Note: the PDK is modified. The flow below ran on IHP SG13G2 with a modified .lib file, in which the cells' delays, pin capacitances and power were randomly rescaled. The results are therefore not those of the original IHP SG13G2. The other PDK files (.lef, .gds, wire RC) are unchanged.

### config.mk
export PLATFORM = ihp-sg13g2
export DESIGN_NAME = ne16_input_buffer_loader
export DESIGN_NICKNAME = d
export VERILOG_FILES = /design/src/rtl/ne16_input_buffer_loader_pkg.sv /design/src/rtl/ne16_input_buffer_loader.sv
export SDC_FILE = /design/constraint.sdc
export NUM_CORES = 1
export LEC_CHECK = 0
export BUFFER_PORTS_ARGS = -buffer_cell sg13g2_buf_4
export CAP_MARGIN = 15
export CELL_PAD_IN_SITES_DETAIL_PLACEMENT = 1
export CELL_PAD_IN_SITES_GLOBAL_PLACEMENT = 1
export CORE_MARGIN = 35
export CORE_UTILIZATION = 30
export DETAILED_ROUTE_END_ITERATION = 10
export LIB_FILES = /design/modified/sg13g2_stdcell_typ_1p20V_25C.lib
export PLACE_DENSITY_LB_ADDON = 0.12
export SLEW_MARGIN = 5
export SYNTH_ARGS = -nofsm -noshare
export SYNTH_HDL_FRONTEND = slang
export SYNTH_SLANG_ARGS = --single-unit
### constraint.sdc
create_clock -name clk_i -period 1.9 [get_ports clk_i]
set_input_delay 0.095 -clock clk_i [delete_from_list [all_inputs] [get_ports clk_i]]
set_output_delay 0.095 -clock clk_i [all_outputs]
set_load 0.02 [all_outputs]
### src/rtl/ne16_input_buffer_loader_pkg.sv
// Shared types and constants for the NE16 input buffer fill stage.
package ne16_input_buffer_loader_pkg;

    typedef enum logic [1:0] {
        IDLE = 2'd0,
        LOAD = 2'd1,
        FULL = 2'd2
    } ne16_inbuf_loader_state_e;

    localparam int unsigned NE16_INBUF_NUM_WORDS = 25;

endpackage

### src/rtl/ne16_input_buffer_loader.sv
// Fill stage ahead of the NE16 input buffer SCM: turns streamer beats into registered writes.
// Optional zero-padding of selected addresses is enabled with NE16_INPUT_BUFFER_LOADER_PAD_EN.
module ne16_input_buffer_loader
    import ne16_input_buffer_loader_pkg::*;
#(
    parameter int unsigned ADDR_WIDTH = 5,
    parameter int unsigned DATA_WIDTH = 128,
    parameter int unsigned NUM_WORDS  = NE16_INBUF_NUM_WORDS,
    localparam int unsigned NB_WIDTH  = $clog2(NUM_WORDS + 1)
) (
    input  logic                  clk_i,
    input  logic                  rst_ni,
    input  logic                  clear_i,
    input  logic                  start_i,
    input  logic [NB_WIDTH-1:0]   nb_words_i,
    input  logic [NUM_WORDS-1:0]  pad_mask_i,
    input  logic                  release_i,
    input  logic                  in_valid_i,
    output logic                  in_ready_o,
    input  logic [DATA_WIDTH-1:0] in_data_i,
    output logic                  buf_we_o,
    output logic [ADDR_WIDTH-1:0] buf_waddr_o,
    output logic [DATA_WIDTH-1:0] buf_wdata_o,
    output logic                  buf_clear_o,
    output logic                  busy_o,
    output logic                  full_o,
    output logic                  done_o
);

    localparam int unsigned EXT_WIDTH = ((ADDR_WIDTH > NB_WIDTH) ? ADDR_WIDTH : NB_WIDTH) + 1;

    ne16_inbuf_loader_state_e state_q;
    logic [ADDR_WIDTH-1:0]    wordCnt_q;
    logic [ADDR_WIDTH-1:0]    waddr_q;
    logic [NB_WIDTH-1:0]      nbWords_q;
    logic [DATA_WIDTH-1:0]    wdata_q;
    logic                     we_q;
    logic                     bufClear_q;
    logic                     done_q;

    logic [NB_WIDTH-1:0]      nbClamped;
    logic                     padWord;
    logic                     inReady;
    logic                     commit;
    logic                     lastWord;

    assign nbClamped = ((nb_words_i == '0) || (nb_words_i > NB_WIDTH'(NUM_WORDS)))
                       ? NB_WIDTH'(NUM_WORDS) : nb_words_i;

`ifdef NE16_INPUT_BUFFER_LOADER_PAD_EN
    logic [NUM_WORDS-1:0] padMask_q;

    // The mask is captured together with the word count so it stays stable for the whole tile.
    always_ff @(posedge clk_i or negedge rst_ni) begin
        if (!rst_ni) begin
            padMask_q <= '0;
        end else if (!clear_i && (state_q == IDLE) && start_i) begin
            padMask_q <= pad_mask_i;
        end
    end

    assign padWord = (state_q == LOAD) && padMask_q[wordCnt_q];
`else
    logic unusedPadMask;
    assign unusedPadMask = ^pad_mask_i;
    assign padWord       = 1'b0;
`endif

    // A pad address commits by itself; a real address needs a beat.
    assign inReady  = (state_q == LOAD) && !padWord && !clear_i;
    assign commit   = (state_q == LOAD) && !clear_i && (padWord || in_valid_i);
    assign lastWord = (EXT_WIDTH'(wordCnt_q) + EXT_WIDTH'(1)) == EXT_WIDTH'(nbWords_q);

    always_ff @(posedge clk_i or negedge rst_ni) begin
        if (!rst_ni) begin
            state_q    <= IDLE;
            wordCnt_q  <= '0;
            nbWords_q  <= '0;
            waddr_q    <= '0;
            wdata_q    <= '0;
            we_q       <= 1'b0;
            bufClear_q <= 1'b0;
            done_q     <= 1'b0;
        end else begin
            we_q       <= 1'b0;
            done_q     <= 1'b0;
            bufClear_q <= 1'b0;
            if (clear_i) begin
                state_q    <= IDLE;
                wordCnt_q  <= '0;
                bufClear_q <= 1'b1;
            end else begin
                case (state_q)
                    IDLE: begin
                        if (start_i) begin
                            state_q   <= LOAD;
                            nbWords_q <= nbClamped;
                            wordCnt_q <= '0;
                        end
                    end
                    LOAD: begin
                        if (commit) begin
                            we_q    <= 1'b1;
                            waddr_q <= wordCnt_q;
                            wdata_q <= padWord ? '0 : in_data_i;
                            if (lastWord) begin
                                state_q <= FULL;
                                done_q  <= 1'b1;
                            end else begin
                                wordCnt_q <= wordCnt_q + 1'b1;
                            end
                        end
                    end
                    FULL: begin
                        if (release_i) begin
                            state_q <= IDLE;
                        end
                    end
                    default: state_q <= IDLE;
                endcase
            end
        end
    end

    assign in_ready_o  = inReady;
    assign buf_we_o    = we_q;
    assign buf_waddr_o = waddr_q;
    assign buf_wdata_o = wdata_q;
    assign buf_clear_o = bufClear_q;
    assign busy_o      = (state_q != IDLE);
    assign full_o      = (state_q == FULL);
    assign done_o      = done_q;

endmodule

### ihp-sg13g2_excerpts/config.mk
# From ihp-sg13g2/config.mk (excerpt)
# The design's config.mk overrides what is set with ?=.
export DONT_USE_CELLS += \
sg13g2_lgcp_1 \
sg13g2_sighold \
sg13g2_slgcp_1 \
sg13g2_dfrbp_2
export MIN_ROUTING_LAYER    ?= Metal2
export MAX_ROUTING_LAYER    ?= Metal5
### ihp-sg13g2_excerpts/tech.lef
# From ihp-sg13g2/lef/sg13g2_tech.lef (excerpt)
LAYER Metal2
  TYPE ROUTING ;
  DIRECTION VERTICAL ;
  PITCH 0.48 ;
  WIDTH 0.20 ;
END Metal2
LAYER Metal3
  TYPE ROUTING ;
  DIRECTION HORIZONTAL ;
  PITCH 0.42 ;
  WIDTH 0.20 ;
END Metal3
LAYER Metal4
  TYPE ROUTING ;
  DIRECTION VERTICAL ;
  PITCH 0.48 ;
  WIDTH 0.20 ;
END Metal4
LAYER Metal5
  TYPE ROUTING ;
  DIRECTION HORIZONTAL ;
  PITCH 0.42 ;
  WIDTH 0.20 ;
END Metal5
# From ihp-sg13g2/lef/sg13g2_stdcell.lef (excerpt)
SITE CoreSite
  CLASS CORE ;
  SIZE 0.48 BY 3.78 ;
END CoreSite
### ihp-sg13g2_excerpts/setRC.tcl
# From ihp-sg13g2/setRC.tcl (excerpt)
# Resistance in kohm and capacitance in pF, per um of wire. Final timing uses extracted values instead.
set_layer_rc -layer Metal2 -resistance 2.53519E-03 -capacitance 1.69121E-04
set_layer_rc -layer Metal3 -resistance 1.54329E-03 -capacitance 1.82832E-04
set_layer_rc -layer Metal4 -resistance 6.31424E-04 -capacitance 1.66454E-04
set_layer_rc -layer Metal5 -resistance 6.84051E-04 -capacitance 8.57431E-05
set_wire_rc -signal -resistance 2.07259E-03 -capacitance 1.73072E-04
set_wire_rc -clock -resistance 2.48603E-03 -capacitance 1.44812E-04
### ihp-sg13g2_excerpts/modified/cells.lib
/* Modified .lib (not the original IHP SG13G2 values) */
/* Excerpt of the modified library that the flow read. It holds, for a selection of cell families,
   the type with the most instances after synthesis (run 1). Some cells of the worst setup path
   after layout (run 1) are included. Delay tables are given for some arcs of that path, cut to the
   rows and columns near its slews and loads. Of an arc's conditions, only those that set its delay
   on the path are kept. The other tables are samples, cut to their first index points. Everything
   else is left out. */
/* /design/modified/sg13g2_stdcell_typ_1p20V_25C.lib (modified) */
library (sg13g2_stdcell_typ_1p20V_25C) {
  delay_model : table_lookup;
  capacitive_load_unit (1,pf);
  leakage_power_unit : "1pW";
  time_unit : "1ns";
  voltage_unit : "1V";
  nom_voltage : 1.2;
  power_lut_template (POWER_7x7ds1) {
    variable_1 : input_transition_time;
    variable_2 : total_output_net_capacitance;
  }
  lu_table_template (TIMING_DELAY_7x7ds1) {
    variable_1 : input_net_transition;
    variable_2 : total_output_net_capacitance;
  }
  power_lut_template (passive_POWER_7x1ds1) {
    variable_1 : input_transition_time;
  }
  cell (sg13g2_a21oi_1) {
    area : 9.072;
    cell_leakage_power : 183.163;
    pin (Y) {
      direction : "output";
      function : "!((A1*A2)+B1)";
      max_capacitance : 0.3;
      timing () {
        related_pin : "B1";
        timing_sense : negative_unate;
        timing_type : combinational;
        when : "(A1 * !A2)";
        cell_fall (TIMING_DELAY_7x7ds1) {
          index_1 ("0.0186, 0.0966, 0.174");
          index_2 ("0.001, 0.0234");
          values ( \
            "0.0238194, 0.0795578", \
            "0.0471319, 0.12896", \
            "0.0595374, 0.16587" \
          );
        }
      }
    }
    pin (A1) {
      direction : "input";
      capacitance : 0.00259197;
    }
    pin (A2) {
      direction : "input";
      capacitance : 0.00262256;
    }
    pin (B1) {
      direction : "input";
      capacitance : 0.00247533;
    }
  }
  cell (sg13g2_and2_1) {
    area : 9.072;
    cell_leakage_power : 191.278;
    pin (X) {
      direction : "output";
      function : "(A*B)";
      max_capacitance : 0.3;
      timing () {
        related_pin : "A";
        timing_sense : positive_unate;
        timing_type : combinational;
        cell_rise (TIMING_DELAY_7x7ds1) {
          index_1 ("0.0186, 0.0966");
          index_2 ("0.001, 0.0234");
          values ( \
            "0.0888387, 0.18101", \
            "0.131973, 0.225448" \
          );
        }
      }
    }
    pin (A) {
      direction : "input";
      capacitance : 0.00241543;
    }
    pin (B) {
      direction : "input";
      capacitance : 0.00240931;
    }
  }
  cell (sg13g2_buf_1) {
    area : 7.2576;
    pin (X) {
      direction : "output";
      function : "A";
      max_capacitance : 0.3;
      timing () {
        related_pin : "A";
        timing_sense : positive_unate;
        timing_type : combinational;
        cell_fall (TIMING_DELAY_7x7ds1) {
          index_1 ("0.0186, 0.0966, 0.174");
          index_2 ("0.001, 0.0234");
          values ( \
            "0.0779935, 0.159679", \
            "0.126512, 0.210361", \
            "0.156023, 0.241927" \
          );
        }
      }
    }
    pin (A) {
      direction : "input";
      capacitance : 0.00169754;
    }
  }
  cell (sg13g2_buf_8) {
    area : 23.5872;
    cell_leakage_power : 1156.79;
    pin (X) {
      direction : "output";
      function : "A";
      max_capacitance : 2.4;
      internal_power () {
        related_pin : "A";
        rise_power (POWER_7x7ds1) {
          index_1 ("0.0186, 0.0966");
          index_2 ("0.001, 0.1872");
          values ( \
            "0.049454, 0.05511", \
            "0.0484799, 0.0523936" \
          );
        }
      }
    }
    pin (A) {
      direction : "input";
      capacitance : 0.00642433;
    }
  }
  cell (sg13g2_dfrbpq_1) {
    area : 48.9888;
    cell_leakage_power : 602.409;
    pin (Q) {
      direction : "output";
      function : "IQ";
      max_capacitance : 0.3;
      timing () {
        related_pin : "CLK";
        timing_sense : non_unate;
        timing_type : rising_edge;
        cell_fall (TIMING_DELAY_7x7ds1) {
          index_1 ("0.0186, 0.0966");
          index_2 ("0.001, 0.0234, 0.039");
          values ( \
            "0.214456, 0.290674, 0.338786", \
            "0.266733, 0.343126, 0.391428" \
          );
        }
      }
    }
    pin (CLK) {
      direction : "input";
      capacitance : 0.00243732;
      internal_power () {
        rise_power (passive_POWER_7x1ds1) {
          index_1 ("0.0186, 0.0966");
          values ( \
            "0.0163493, 0.0157775" \
          );
        }
      }
    }
    pin (D) {
      direction : "input";
      capacitance : 0.00124927;
    }
    pin (RESET_B) {
      direction : "input";
      capacitance : 0.00447626;
    }
    ff (IQ,IQN) {
      clear : "RESET_B'";
      clocked_on : "CLK";
      next_state : "D";
    }
  }
  cell (sg13g2_dlygate4sd3_1) {
    area : 16.3296;
    pin (X) {
      direction : "output";
      function : "A";
      max_capacitance : 0.3;
      timing () {
        related_pin : "A";
        timing_sense : positive_unate;
        timing_type : combinational;
        cell_rise (TIMING_DELAY_7x7ds1) {
          index_1 ("0.0186, 0.0966, 0.174");
          index_2 ("0.001, 0.0234");
          values ( \
            "0.510675, 0.625973", \
            "0.57079, 0.686144", \
            "0.615198, 0.730429" \
          );
        }
      }
    }
    pin (A) {
      direction : "input";
      capacitance : 0.00112631;
    }
  }
  cell (sg13g2_inv_1) {
    area : 5.4432;
    cell_leakage_power : 109.626;
    pin (Y) {
      direction : "output";
      function : "!(A)";
      max_capacitance : 0.3;
      timing () {
        related_pin : "A";
        timing_sense : negative_unate;
        timing_type : combinational;
        cell_rise (TIMING_DELAY_7x7ds1) {
          index_1 ("0.0186, 0.0966");
          index_2 ("0.001, 0.0234");
          values ( \
            "0.0203591, 0.0840479", \
            "0.0394351, 0.126105" \
          );
        }
      }
    }
    pin (A) {
      direction : "input";
      capacitance : 0.00226529;
    }
  }
  cell (sg13g2_mux2_1) {
    area : 18.144;
    cell_leakage_power : 347.338;
    pin (X) {
      direction : "output";
      function : "(!S*A0)+(S*A1)";
      max_capacitance : 0.3;
      timing () {
        related_pin : "A0";
        timing_sense : positive_unate;
        timing_type : combinational;
        cell_rise (TIMING_DELAY_7x7ds1) {
          index_1 ("0.0186, 0.0966, 0.174");
          index_2 ("0.001, 0.0234");
          values ( \
            "0.0769849, 0.1458", \
            "0.111591, 0.18073", \
            "0.13514, 0.20515" \
          );
        }
      }
      internal_power () {
        related_pin : "S";
        rise_power (POWER_7x7ds1) {
          index_1 ("0.0186, 0.0966, 0.174");
          index_2 ("0.001, 0.0234, 0.039");
          values ( \
            "0.00980291, 0.010214, 0.0102437", \
            "0.00970426, 0.0100945, 0.0101575", \
            "0.00967057, 0.00998431, 0.0100508" \
          );
        }
      }
    }
    pin (A0) {
      direction : "input";
      capacitance : 0.00244688;
    }
    pin (A1) {
      direction : "input";
      capacitance : 0.00253846;
    }
    pin (S) {
      direction : "input";
      capacitance : 0.00444427;
    }
  }
  cell (sg13g2_nand2_1) {
    area : 7.2576;
    cell_leakage_power : 114.556;
    pin (Y) {
      direction : "output";
      function : "!(A*B)";
      max_capacitance : 0.3;
    }
    pin (A) {
      direction : "input";
      capacitance : 0.00285707;
    }
    pin (B) {
      direction : "input";
      capacitance : 0.00294834;
    }
  }
  cell (sg13g2_nand2_2) {
    area : 10.8864;
    pin (Y) {
      direction : "output";
      function : "!(A*B)";
      max_capacitance : 0.6;
      timing () {
        related_pin : "B";
        timing_sense : negative_unate;
        timing_type : combinational;
        cell_fall (TIMING_DELAY_7x7ds1) {
          index_1 ("0.0966, 0.174, 0.3294");
          index_2 ("0.001, 0.0468");
          values ( \
            "0.0797241, 0.236513", \
            "0.0983096, 0.280367", \
            "0.121538, 0.352366" \
          );
        }
      }
    }
    pin (A) {
      direction : "input";
      capacitance : 0.0055357;
    }
    pin (B) {
      direction : "input";
      capacitance : 0.005656;
    }
  }
  cell (sg13g2_nor2b_1) {
    area : 9.072;
    pin (Y) {
      direction : "output";
      function : "!(A+!B_N)";
      max_capacitance : 0.3;
      timing () {
        related_pin : "A";
        timing_sense : negative_unate;
        timing_type : combinational;
        cell_rise (TIMING_DELAY_7x7ds1) {
          index_1 ("0.0966, 0.174");
          index_2 ("0.001, 0.0234");
          values ( \
            "0.0582541, 0.20336", \
            "0.0706163, 0.236802" \
          );
        }
      }
    }
    pin (A) {
      direction : "input";
      capacitance : 0.00228031;
    }
    pin (B_N) {
      direction : "input";
      capacitance : 0.00176743;
    }
  }
  cell (sg13g2_nor4_1) {
    area : 10.8864;
    cell_leakage_power : 172.588;
    pin (Y) {
      direction : "output";
      function : "!(A+B+C+D)";
      max_capacitance : 0.3;
    }
    pin (A) {
      direction : "input";
      capacitance : 0.00232966;
    }
    pin (B) {
      direction : "input";
      capacitance : 0.00234234;
    }
    pin (C) {
      direction : "input";
      capacitance : 0.00231842;
    }
    pin (D) {
      direction : "input";
      capacitance : 0.00220942;
    }
  }
  cell (sg13g2_o21ai_1) {
    area : 9.072;
    cell_leakage_power : 279.874;
    pin (Y) {
      direction : "output";
      function : "!((A1+A2)*B1)";
      max_capacitance : 0.3;
      timing () {
        related_pin : "A1";
        timing_sense : negative_unate;
        timing_type : combinational;
        cell_rise (TIMING_DELAY_7x7ds1) {
          index_1 ("0.0186, 0.0966, 0.174");
          index_2 ("0.001, 0.0234, 0.039");
          values ( \
            "0.0975886, 0.326495, 0.483237", \
            "0.139209, 0.373807, 0.530961", \
            "0.166271, 0.414297, 0.572027" \
          );
        }
      }
    }
    pin (A1) {
      direction : "input";
      capacitance : 0.00269724;
    }
    pin (A2) {
      direction : "input";
      capacitance : 0.00267248;
    }
    pin (B1) {
      direction : "input";
      capacitance : 0.0025677;
    }
  }
  cell (sg13g2_or2_1) {
    area : 9.072;
    cell_leakage_power : 187.279;
    pin (X) {
      direction : "output";
      function : "(A+B)";
      max_capacitance : 0.3;
      timing () {
        related_pin : "A";
        timing_sense : positive_unate;
        timing_type : combinational;
        cell_rise (TIMING_DELAY_7x7ds1) {
          index_1 ("0.0186, 0.0966");
          index_2 ("0.001, 0.0234");
          values ( \
            "0.0479117, 0.10399", \
            "0.0795008, 0.136024" \
          );
        }
      }
    }
    pin (A) {
      direction : "input";
      capacitance : 0.001975;
    }
    pin (B) {
      direction : "input";
      capacitance : 0.0018377;
    }
  }
  cell (sg13g2_xnor2_1) {
    area : 14.5152;
    cell_leakage_power : 350.581;
    pin (Y) {
      direction : "output";
      function : "!(A^B)";
      max_capacitance : 0.3;
      timing () {
        related_pin : "A";
        timing_sense : non_unate;
        timing_type : combinational;
        cell_rise (TIMING_DELAY_7x7ds1) {
          index_1 ("0.0186, 0.0966, 0.174");
          index_2 ("0.001, 0.0234");
          values ( \
            "0.0592917, 0.203192", \
            "0.0893122, 0.238255", \
            "0.107961, 0.26854" \
          );
        }
      }
    }
    pin (A) {
      direction : "input";
      capacitance : 0.0053407;
    }
    pin (B) {
      direction : "input";
      capacitance : 0.00483389;
    }
  }
}
The following results are with the modified .lib, not the original.
# The excerpt's cells in the synthesized netlist (run 1)
# cell_type count total_area_um2
set synth_cells_by_type {}
lappend synth_cells_by_type {dfrbpq_1 148 7250.3}
lappend synth_cells_by_type {mux2_1 132 2395.0}
lappend synth_cells_by_type {buf_8 13 306.6}
lappend synth_cells_by_type {nand2_1 12 87.1}
lappend synth_cells_by_type {o21ai_1 11 99.8}
lappend synth_cells_by_type {nor4_1 7 76.2}
lappend synth_cells_by_type {a21oi_1 7 63.5}
lappend synth_cells_by_type {inv_1 7 38.1}
lappend synth_cells_by_type {or2_1 4 36.3}
lappend synth_cells_by_type {and2_1 3 27.2}
lappend synth_cells_by_type {nor2b_1 3 27.2}
lappend synth_cells_by_type {nand2_2 2 21.8}
lappend synth_cells_by_type {xnor2_1 1 14.5}
lappend synth_cells_by_type {buf_1 1 7.3}
lappend synth_cells_by_type {{other types (22)} 45 638.6}
lappend synth_cells_by_type {{all cells} 396 11089.5}

# Cell delays on the worst setup path of the routed design (run 1)
# Extracted parasitics: loads include the wires, and delays are computed at the effective capacitance, not at the whole load.
dict set report layout_launch {
  kind {reg-to-reg}
  launch_clk_at_ns 0.5239
}
# cell_type arc edges wire_delay_in_ns input_transition_ns fanout load_cap_pF cell_delay_ns out_arrival_ns
set layout_arcs {}
lappend layout_arcs {dfrbpq_1 {CLK -> Q} {rise -> fall} 0.0000 0.0402 2 0.0081 0.2529 0.7768}
lappend layout_arcs {buf_1 {A -> X} {fall -> fall} 0.0000 0.0468 6 0.0215 0.1709 0.9478}
lappend layout_arcs {nor2b_1 {A -> Y} {fall -> rise} 0.0003 0.1108 2 0.0103 0.1225 1.0705}
lappend layout_arcs {nand2_2 {B -> Y} {rise -> fall} 0.0001 0.1122 5 0.0196 0.1489 1.2195}
lappend layout_arcs {buf_1 {A -> X} {fall -> fall} 0.0003 0.1106 6 0.0234 0.2159 1.4357}
lappend layout_arcs {nor3_1 {B -> Y} {fall -> rise} 0.0001 0.1173 1 0.0016 0.1065 1.5424}
lappend layout_arcs {dlygate4sd3_1 {A -> X} {rise -> rise} 0.0000 0.0708 1 0.0036 0.5641 2.1065}
lappend layout_arcs {a21oi_1 {B1 -> Y} {rise -> fall} 0.0000 0.0541 1 0.0023 0.0383 2.1448}
dict set report layout_capture {
  arrival_time_ns 2.1448
  t_required_ns 2.2597
  setup_slack_ns 0.1149
}

The following results are with the modified .lib, not the original.
==> metrics.md, run 1 <==
| Metric | Value |
|---|---|
| TritonCTS Sinks | 148 |
| CTS tree | done |
| Reg2Reg Setup Slack | roughly 110 ps |
| Fin crit share | 93.95% |
| Comb power frac | 16.6% |
| Leak | 1579 nW |
| Max clock buf depth | 3 |
| Worst setup SP type | flip-flop |
| Fin util | a little over half |
| Post-Place Cell Area | 15040 sq um |
| Max-fanout violation count | 1 |
| Status | complete, but fails checks |
| Sw Share | 14.29% |
| VDD IR max | 22.92 mV |
| Worst skew pair latency | 530 ps |
| Gpl congestion | approximately 0.58 |
| Worst Max-Slew Pin Slew | 316.7 ps |
| Top_reg_cell synth | dfrbpq_1 |
| TAP cells | 0 |
| Synth unique cells | 36 |
| Final setup TNS | 0 ps |
| Design area | 19030 sq um |
| # nets final | 1071 |
| Synth top area share | 65.38% |
| Final total power | around 15 mW |
| CP endpoint kind | flip-flop |
| Internal power | 12.61 mW |
| DRT iter0 DRCs | 194 |
| Critical path peak fanout | 6 |
| GRT Overall Usage | 6.856% |
| GR Util Metal2 | 18.27% |
| Fin. max-slew vios | 0 |
| Seq pwr share | a little over half |
| Max-capacitance violation count | 0 |
| Largest net degree at the start of global routing | 17 |
| CTS buffer count | 49 |
| # fillers | around 2100 |
| Mapped Cells | 396 |
| Post-Route WL | 36510 um |
| Antenna Nets Post-Route | 0 |
| Fmax | 560.2 MHz |
| DP Wirelength | roughly 28000 um |
| Grt ovf | 0 |
| Gr busiest metal | Metal2 |
| Io pins | 303 |
| Initial Utilization | 30.56% |
| Syn Nets | 560 |
| Commonest non-fill, non-tap cell in the layout | buf_4 |
| Metal4 Usage GRT | 0% |
| Worst Clk Skew | 7.154 ps |
| CTS clk-pin slew, worst paths | 40 ps |
| Share of cells above drive strength 1 | 39.69% |
| Final Hold Fails | 0 |
| Clock share of power | between 30% and 40% |
| Failing checks | max-fanout violations |
| CTS root buffer | buf_8 |
| Critical path class | reg2reg |
| Yosys top cell by area | dfrbpq_1 |
| Post-synthesis sequential area ratio | between 60% and 70% |
| Drt first pass iters | 4 |
| Metal3 usage | 9.995% |
| Die Y | ~260 um |
| Layout area overhead | 71.60% |
| Switching pwr | 2.102 mW |
| Commonest cells after routing, fill and taps aside | buf_4 (289), dfrbpq_1 (148), dlygate4sd3_1 (139) |
| CP Data Arrival Time | around 2100 ps |
| Initial antenna violation count | 0 |
| Final setup violation count | 0 |
| Syn Area/Cell | ~28 sq um |
| Die area | 68780 sq um |
| Worst slew margin | 87.37% |
| Diodes inserted | 0 |
| DR DRC count | 0 |
| Pwr dens | 773.1 nW/um^2 |
| Row cnt | 50 |
| Detailed-route via count | 5065 |
| Number of global-route vias before repair | 5713 |
| Min-Delay Path Class | in2async |
| Synth warn | 1 |
| RSZ-0062 raised after global routing | true |
| Buffers on Ports | 277 |
| Avg WL per Cell | roughly 40 um |
| Die width | 262.3 um |
| Flops & latches, synth | 148 |
| Worst Path Required | 2260 ps |
| Cell Area, Synth | 11090 sq um |
| Setup WS post-layout | ~110 ps |
| Setup WS pre-CTS | 11.60 ps |
| Routed vias/inst | 5.523 |
| Core Region | 36290 sq um |
| H-tree Lvls | 5 |
| Largest cells by area after synthesis | dfrbpq_1 (65%), mux2_1 (22%), buf_8 (2.8%) |
| Period minus WS final | 1785 ps |
| First-pass GRT wire length | 51220 um |
-- metal layers --
metal	part of all wire (%)	wire length, um	vias up
Metal1	-	-	2570
Metal5	0	0	-
Metal4	0.22	79	0
Metal3	41	15070	29
Metal2	59	21360	2466
-- through the flow --
stage / cells / hold slack (ps)
after floorplan: 396 / 139.8
after global placement: 715 / 258.7
after detailed placement: 715 / 260.0
after CTS: 915 / 208.9
after global routing: 917 / 239.6
final: 917 / 183.9
-- final cells by class --
cell class	instances	area (sq um)	area share, %
Multi-Input combinational cell	217	3248	17.07
Clock buffer	61	1678	8.820
Timing Repair Buffer	483	6804	35.76
Sequential cell	148	7250	38.10
Inverter	8	48.99	0.2574
-- power by group through the flow --
stage / Combinational [mW] / Sequential (mW) / Clock (mW)
final: 2.44 / 7.65 / 4.62
after global routing: 2.58 / 7.70 / 4.84
after CTS: 2.47 / 7.64 / 4.67
after detailed placement: 2.22 / 7.71 / 0
after global placement: 2.21 / 7.69 / 0
after floorplan: 0.458 / 8.03 / 0
-- worst max-delay path, stage by stage, from the launching register on --
cell,delay [ps]
dfrbpq_1,250
buf_1,170
nor2b_1,120
nand2_2,150
buf_1,220
nor3_1,110
dlygate4sd3_1,560
a21oi_1,40
-- sequential cells by signal, indices dropped and copies added (netlist names) --
signal and flops:
buf_wdata_o 128, buf_waddr_o 5, nbWords_q 5, wordCnt_q 5, state_q 2, buf_clear_o 1
buf_we_o 1, done_o 1
-- synth_stat cells (all sizes together), types with 3 or more instances --
| cell | instances |
|---|---|
| and2 | 4 |
| nand2 | 14 |
| nand3 | 5 |
| a21oi | 8 |
| dfrbpq | 148 |
| o21ai | 11 |
| inv | 8 |
| nor2b | 4 |
| a22oi | 3 |
| buf | 23 |
| nor3 | 4 |
| mux2 | 132 |
| or2 | 4 |
| nor2 | 6 |
| nor4 | 9 |
-- kinds of logic (layout without fill, tap and decap cells) --
kind of cell	count (synthesis)	after routing	share of synthesized area, %
AOI/OAI and AO/OA	25	25	2.257
buffers and inverters	31	552	5.367
muxes	132	132	21.60
and+or+nand+nor	59	59	5.268
DFF	148	148	65.38
xor gates and xnor gates	1	1	0.1309
-- repair_timing --
item,in CTS,in global routing
endpoints found under the setup margin,1,88
hold buffers,139,0
resized for setup,1,11
pin swaps,0,1
hold endpoints to repair,138,0
setup buffers,0,2
-- worst paths after layout --
check	start	to	cells after the start
min in group clk_i	clear_i	buf_clear_o	2
hold reg to reg	buf_wdata_o[70]	buf_wdata_o[70]	1
setup / recovery	state_q[0]	nbWords_q[4]	7
setup reg to reg	state_q[0]	nbWords_q[4]	7
hold / removal	rst_ni	buf_wdata_o[21]	2
max in group asynchronous	rst_ni	buf_wdata_o[72]	3
(Power assumes the default switching activity.)
==> run 2: changes to the inputs <==
--- a/config.mk
+++ b/config.mk
@@ -10,10 +10,10 @@
 export CELL_PAD_IN_SITES_DETAIL_PLACEMENT = 1
 export CELL_PAD_IN_SITES_GLOBAL_PLACEMENT = 1
 export CORE_MARGIN = 35
-export CORE_UTILIZATION = 30
+export CORE_UTILIZATION = 39
 export DETAILED_ROUTE_END_ITERATION = 10
 export LIB_FILES = /design/modified/sg13g2_stdcell_typ_1p20V_25C.lib
-export PLACE_DENSITY_LB_ADDON = 0.12
+export PLACE_DENSITY = 0.84
 export SLEW_MARGIN = 5
 export SYNTH_ARGS = -nofsm -noshare
 export SYNTH_HDL_FRONTEND = slang
The following results are with the modified .lib, not the original.
==> run 2 against run 1 <==
Against the previous run: the run still ends with max-fanout violations unresolved; non-clock buffer count up 4; clock skew up 10 ps; final cell count is 0.76% higher; total power is 3.1% higher; cell area rose by 0.58%; critical endpoint is now buf_wdata_o[17]; count of clock-buffer cells in the layout unchanged; worst setup slack lost 27 ps; clock power rose by 4%; flip-flop and latch count stayed put; largest cell class unchanged.
==> metrics.md, run 2 (synthesis results as in run 1) <==
| Metric | Value |
|---|---|
| Status | complete, but fails checks |
| Failing checks | max-fanout violations |
| CTS tree | done |
| Core Region | 27380 sq um |
| Commonest non-fill, non-tap cell in the layout | buf_4 |
| Share of cells above drive strength 1 | about two fifths |
| WHS | 0.6895 ps |
| Leak | 886.0 nW |
| Worst Max-Slew Pin Slew | between 400 and 500 ps |
| Seq pwr share | between 50 and 60% |
| Grt ovf | 0 |
| Io pins | 303 |
| Clock share of power | 31.7% |
| Final Hold Fails | 0 |
| DRT iter0 DRCs | 377 |
| Layout area overhead | 72.59% |
| Gpl congestion | 0.6240 |
| Internal power | 12.62 mW |
| Sw Share | 16.76% |
| Number of global-route vias before repair | just under 6000 |
| Worst Clk Skew | 17.33 ps |
| Design area | 19140 sq um |
| Avg WL per Cell | 52.43 um |
| Initial Utilization | 40.50% |
| WP buf/inv | 5 |
| Max reg flops | around 130 |
| Worst skew pair latency | 540 ps |
| DP Wirelength | 28350 um |
| Antenna Nets Post-Route | 0 |
| Final cell count without fillers | between 900 and 1000 |
| Period minus WS final | 1812 ps |
| Detailed-route via count | 5835 |
| Fin util | between 60% and 70% |
| Crit-path leading delay family | buffers and inverters |
| Worst setup SP type | flip-flop |
| Critical path class | reg2reg |
| Critical path peak fanout | 7 |
| Min-Delay Path Class | in2reg |
| Setup WS pre-CTS | -88.44 ps |
| Final setup TNS | 0 ps |
| Fin crit share | a little over nine tenths |
| CTS clk-pin slew, worst paths | 50 ps |
| Max clock buf depth | 3 |
| Worst slew margin | 82.32% |
| TAP cells | 0 |
| Switching pwr | 2.541 mW |
| Die width | 238.6 um |
| Worst path max stage delay | 270 ps |
| Buffers on Ports | 277 |
| Inst Count DP | 715 |
| Largest net degree at the start of global routing | 17 |
| Slowest CP cell | dfrbpq_1 |
| CP endpoint kind | flip-flop |
| Metal3 WL | 19200 um |
| CTS root buffer | buf_8 |
| Cell breakdown of the critical path | nor2_2 > nand2_2 > inv_4 > nand2_2 > inv_2 > buf_8 > buf_1 > buf_4 > mux2_1 |
| First-pass GRT wire length | roughly 63000 um |
| Post-Route WL | 48450 um |
| Final setup violation count | 0 |
| Max-fanout violation count | 1 |
| Final total power | 15.16 mW |
| Pwr dens | 792.1 nW/um^2 |
| Die area | 56940 sq um |
| CP Data Arrival Time | roughly 2200 ps |
| Post-Place Cell Area | 15060 sq um |
| Comb power frac | between 15 and 20% |
| Fmax | roughly 550 MHz |
| Metal4 Wirelength | 1594 um |
| CP most frequent cell | nand2_2 |
| Setup WS post-layout | 87.53 ps |
| VDD IR max | 5.195 mV |
| DRT Metal2 WL | 27630 um |
| # nets final | around 1100 |
| Commonest cells after routing, fill and taps aside | buf_4 (291), dfrbpq_1 (148), dlygate4sd3_1 (141) |
| TritonCTS Sinks | 148 |
| Routed vias/inst | 6.315 |
| Die Y | 238.6 um |
| Worst Path Required | 2250 ps |
| Initial antenna violation count | 3 |
| DR DRC count | 0 |
| Max-capacitance violation count | 0 |
| Drt first pass iters | 5 |
| CTS buffer count | 49 |
| Row cnt | 43 |
| GRT Overall Usage | about a tenth |
| H-tree Lvls | 5 |
| Fin. max-slew vios | 0 |
-- run 2: cell count changes in the layout (fill, tap and decap cells not counted) --
cell	delta
buf_8	+2
buf_4	+2
inv_2	+1
buf_2	+1
nand2_2	-1
nand2_1	+1
buf_1	-3
inv_1	-1
antennanp	+3
dlygate4sd3_1	+2
-- run 2: final timing paths --
check                                 startpoint               end  slack (ps)  cells after the start
worst min register to register  buf_wdata_o[104]  buf_wdata_o[104]         400                      1
worst max register to register        state_q[1]   buf_wdata_o[17]          90                      9
worst max-delay path                  state_q[1]   buf_wdata_o[17]          90                      9
min in group asynchronous                 rst_ni   buf_wdata_o[75]         110                      2
worst min-delay path                  in_valid_i            done_o         0.7                      4
max in group asynchronous                 rst_ni    buf_waddr_o[3]         860                      4
-- run 2: power groups by stage --
stage                     sequential, mW  clock [mW]  combinational [mW]
after global routing                7.77        4.96                2.73
after global placement              7.68           0                2.20
after detailed placement            7.71           0                2.23
final                               7.73        4.81                2.62
after floorplan                     8.03           0               0.458
after CTS                           7.67        4.67                2.51
-- run 2: area by class of cell --
type                       instances  area, sq um
sequential                       148         7250
inverter                           8        50.80
multi-input combinational        217         3244
antenna                            3        16.33
clock buffer                      61         1678
fill                            1444         8245
timing repair buffer             487         6900
-- run 2: layer usage --
layer | up-vias | GRT usage [%] | share of wire, %
Metal5 | - | 0 | 0.047
Metal4 | 4 | 0.5892 | 3.3
Metal3 | 191 | 14.55 | 40
Metal2 | 3058 | 28.31 | 57
Metal1 | 2582 | - | -
-- run 2: worst min-delay path: cells and delay by family --
kind,cells,cell delay (ps)
AND/OR/NAND/NOR,2,200
buffers and inverters,2,180
-- run 2: what timing repair did --
item                       CTS  global route
hold endpoints to repair   139             0
setup buffers                0             4
pin swaps                    0             2
setup endpoints to repair   40           101
resized for setup            2            11
hold buffers               141             0
==> run 3: changes to the inputs <==
--- a/config.mk
+++ b/config.mk
@@ -13,7 +13,7 @@
 export CORE_UTILIZATION = 39
 export DETAILED_ROUTE_END_ITERATION = 10
 export LIB_FILES = /design/modified/sg13g2_stdcell_typ_1p20V_25C.lib
-export PLACE_DENSITY = 0.84
+export PLACE_DENSITY = 0.89
 export SLEW_MARGIN = 5
 export SYNTH_ARGS = -nofsm -noshare
 export SYNTH_HDL_FRONTEND = slang
The following results are with the modified .lib, not the original.
==> run 3 against run 2 <==
Against the previous run: the run still ends with max-fanout violations unresolved; combinational power is 2% lower; critical path depth shrank 1; sequential share of layout area is 0.094 points higher; first-iteration DRC count is 14% lower; fmax decreased by 0.16%; utilization shrank 0.17 points; worst setup slack worse by 2.8 ps; cell area down 0.25%; die area stayed put; worst hold slack better by 180 ps.
==> metrics.md, run 3 (synthesis results as in run 1) <==
| Metric | Value |
|---|---|
| Post-Route WL | ~45000 um |
| Worst Path Required | roughly 2300 ps |
| CTS tree | done |
| Critical path class | reg2reg |
| Drt first pass iters | 4 |
| Fin. max-slew vios | 0 |
| Routed vias/inst | 6.124 |
| Leak | 886.9 nW |
| Detailed-route via count | 5640 |
| Metal3 usage | between 10 and 15% |
| Metal3 WL | approximately 17000 um |
| Share of cells above drive strength 1 | 40.17% |
| Slowest CP cell | buf_1 |
| CTS buffer count | 49 |
| Number of global-route vias before repair | 5891 |
| Die Y | 238.6 um |
| Gr busiest metal | Metal2 |
| Diodes inserted | 0 |
| Initial Utilization | between 40% and 50% |
| Worst skew pair latency | 530 ps |
| CP endpoint kind | flip-flop |
| Io pins | 303 |
| Commonest non-fill, non-tap cell in the layout | buf_4 |
| Setup WS pre-CTS | 18.26 ps |
| Gpl congestion | 0.6099 |
| Reg2Reg Setup Slack | between 80 and 90 ps |
| Die area | 56940 sq um |
| Metal4 Usage GRT | less than 1% |
| Post-Place Cell Area | 15100 sq um |
| Final Hold Fails | 0 |
| Pwr dens | ~790 nW/um^2 |
| Critical path peak fanout | 7 |
| DRT Metal2 WL | 27170 um |
| WP buf/inv | 4 |
| Cell breakdown of the critical path | nor2_2 > nand2_2 > inv_4 > nand2_2 > inv_1 > buf_1 > buf_1 > mux2_1 |
| GR Util Metal2 | between 20% and 30% |
| Worst Max-Slew Pin Slew | roughly 360 ps |
| Final setup TNS | 0 ps |
| # fillers | 1439 |
| CTS root buffer | buf_8 |
| CP Data Arrival Time | ~2200 ps |
| DP Wirelength | 28790 um |
| Core Region | 27380 sq um |
| Layout area overhead | 72.17% |
| First-pass GRT wire length | 61440 um |
| VDD IR max | between 6 and 7 mV |
| Final setup violation count | 0 |
| CTS clk-pin slew, worst paths | 40 ps |
| Avg WL per Cell | 49.08 um |
| WHS | 181.2 ps |
| H-tree Lvls | 5 |
| Fin crit share | 95.54% |
| Max-fanout violation count | 1 |
| Max-capacitance violation count | 0 |
| Grt ovf | 0 |
| Max reg flops | 128 |
| Fmax | between 500 and 600 MHz |
| Min-Delay Path Class | in2async |
| Failing checks | max-fanout violations |
| Largest net degree at the start of global routing | 17 |
| Buffers on Ports | 277 |
| Status | complete, but fails checks |
| Commonest cells after routing, fill and taps aside | buf_4 (290), dfrbpq_1 (148), dlygate4sd3_1 (138) |
| Metal4 Wirelength | 1184 um |
| Design area | 19090 sq um |
| Row cnt | 43 |
| Initial antenna violation count | 2 |
| DRT iter0 DRCs | 324 |
| DR DRC count | 0 |
| GRT Overall Usage | 10.17% |
| # nets final | 1075 |
| TAP cells | 0 |
| Worst Clk Skew | 7.540 ps |
| Worst path max stage delay | 320 ps |
| Max clock buf depth | 3 |
| Setup WS post-layout | 84.70 ps |
| Crit-path leading delay family | buffers and inverters |
| Worst setup SP type | flip-flop |
| TritonCTS Sinks | ~150 |
| Period minus WS final | 1815 ps |
| Die width | 238.6 um |
| Worst slew margin | 85.68% |
| Antenna Nets Post-Route | 0 |
[run 3: metrics by stage]
step / instances / util, % / power, mW
6_report: 921 / 69.72 / 15.02
3_5_place_dp: 722 / 55.15 / 9.954
2_1_floorplan: 396 / - / 8.483
3_3_place_gp: 722 / 55.15 / 9.879
4_1_cts: 921 / 69.52 / 14.84
5_1_grt: 921 / 69.72 / 15.33
[run 3: area by class of cell]
class | instances | area, sq um | area share [%]
inverter | 8 | 48.99 | 0.2566
sequential | 148 | 7250 | 37.97
multi-input combinational | 217 | 3244 | 16.99
clock buffer | 61 | 1678 | 8.790
timing repair buffer | 487 | 6871 | 35.99
[run 3: worst paths after layout]
check,startpoint,end,depth (start not counted)
worst min-delay path,rst_ni,buf_wdata_o[67],2
min in group clk_i,clear_i,buf_clear_o,2
worst max-delay path,state_q[1],buf_wdata_o[99],8
worst max register to register,state_q[1],buf_wdata_o[99],8
max in group asynchronous,rst_ni,buf_wdata_o[92],3
worst min register to register,buf_wdata_o[97],buf_wdata_o[97],1
[run 3: what timing repair did]
| item | in CTS | in global routing |
|---|---|---|
| endpoints found under the setup margin | 6 | 75 |
| setup buffers | 0 | 0 |
| endpoints found under the hold margin | 140 | 0 |
| resized for setup | 1 | 17 |
| hold buffers | 138 | 0 |
[run 3: layer usage]
metal / up-vias / share of wire (%)
Metal1: 2575 / -
Metal2: 2908 / 60
Metal3: 157 / 37
Metal4: 0 / 2.6
Metal5: - / 0
[run 3: power breakdown]
group / internal [mW] / total [mW] / switching (mW)
clock network: 3.65 / 4.72 / 1.07
registers: 7.42 / 7.72 / 0.295
logic: 1.54 / 2.58 / 1.04
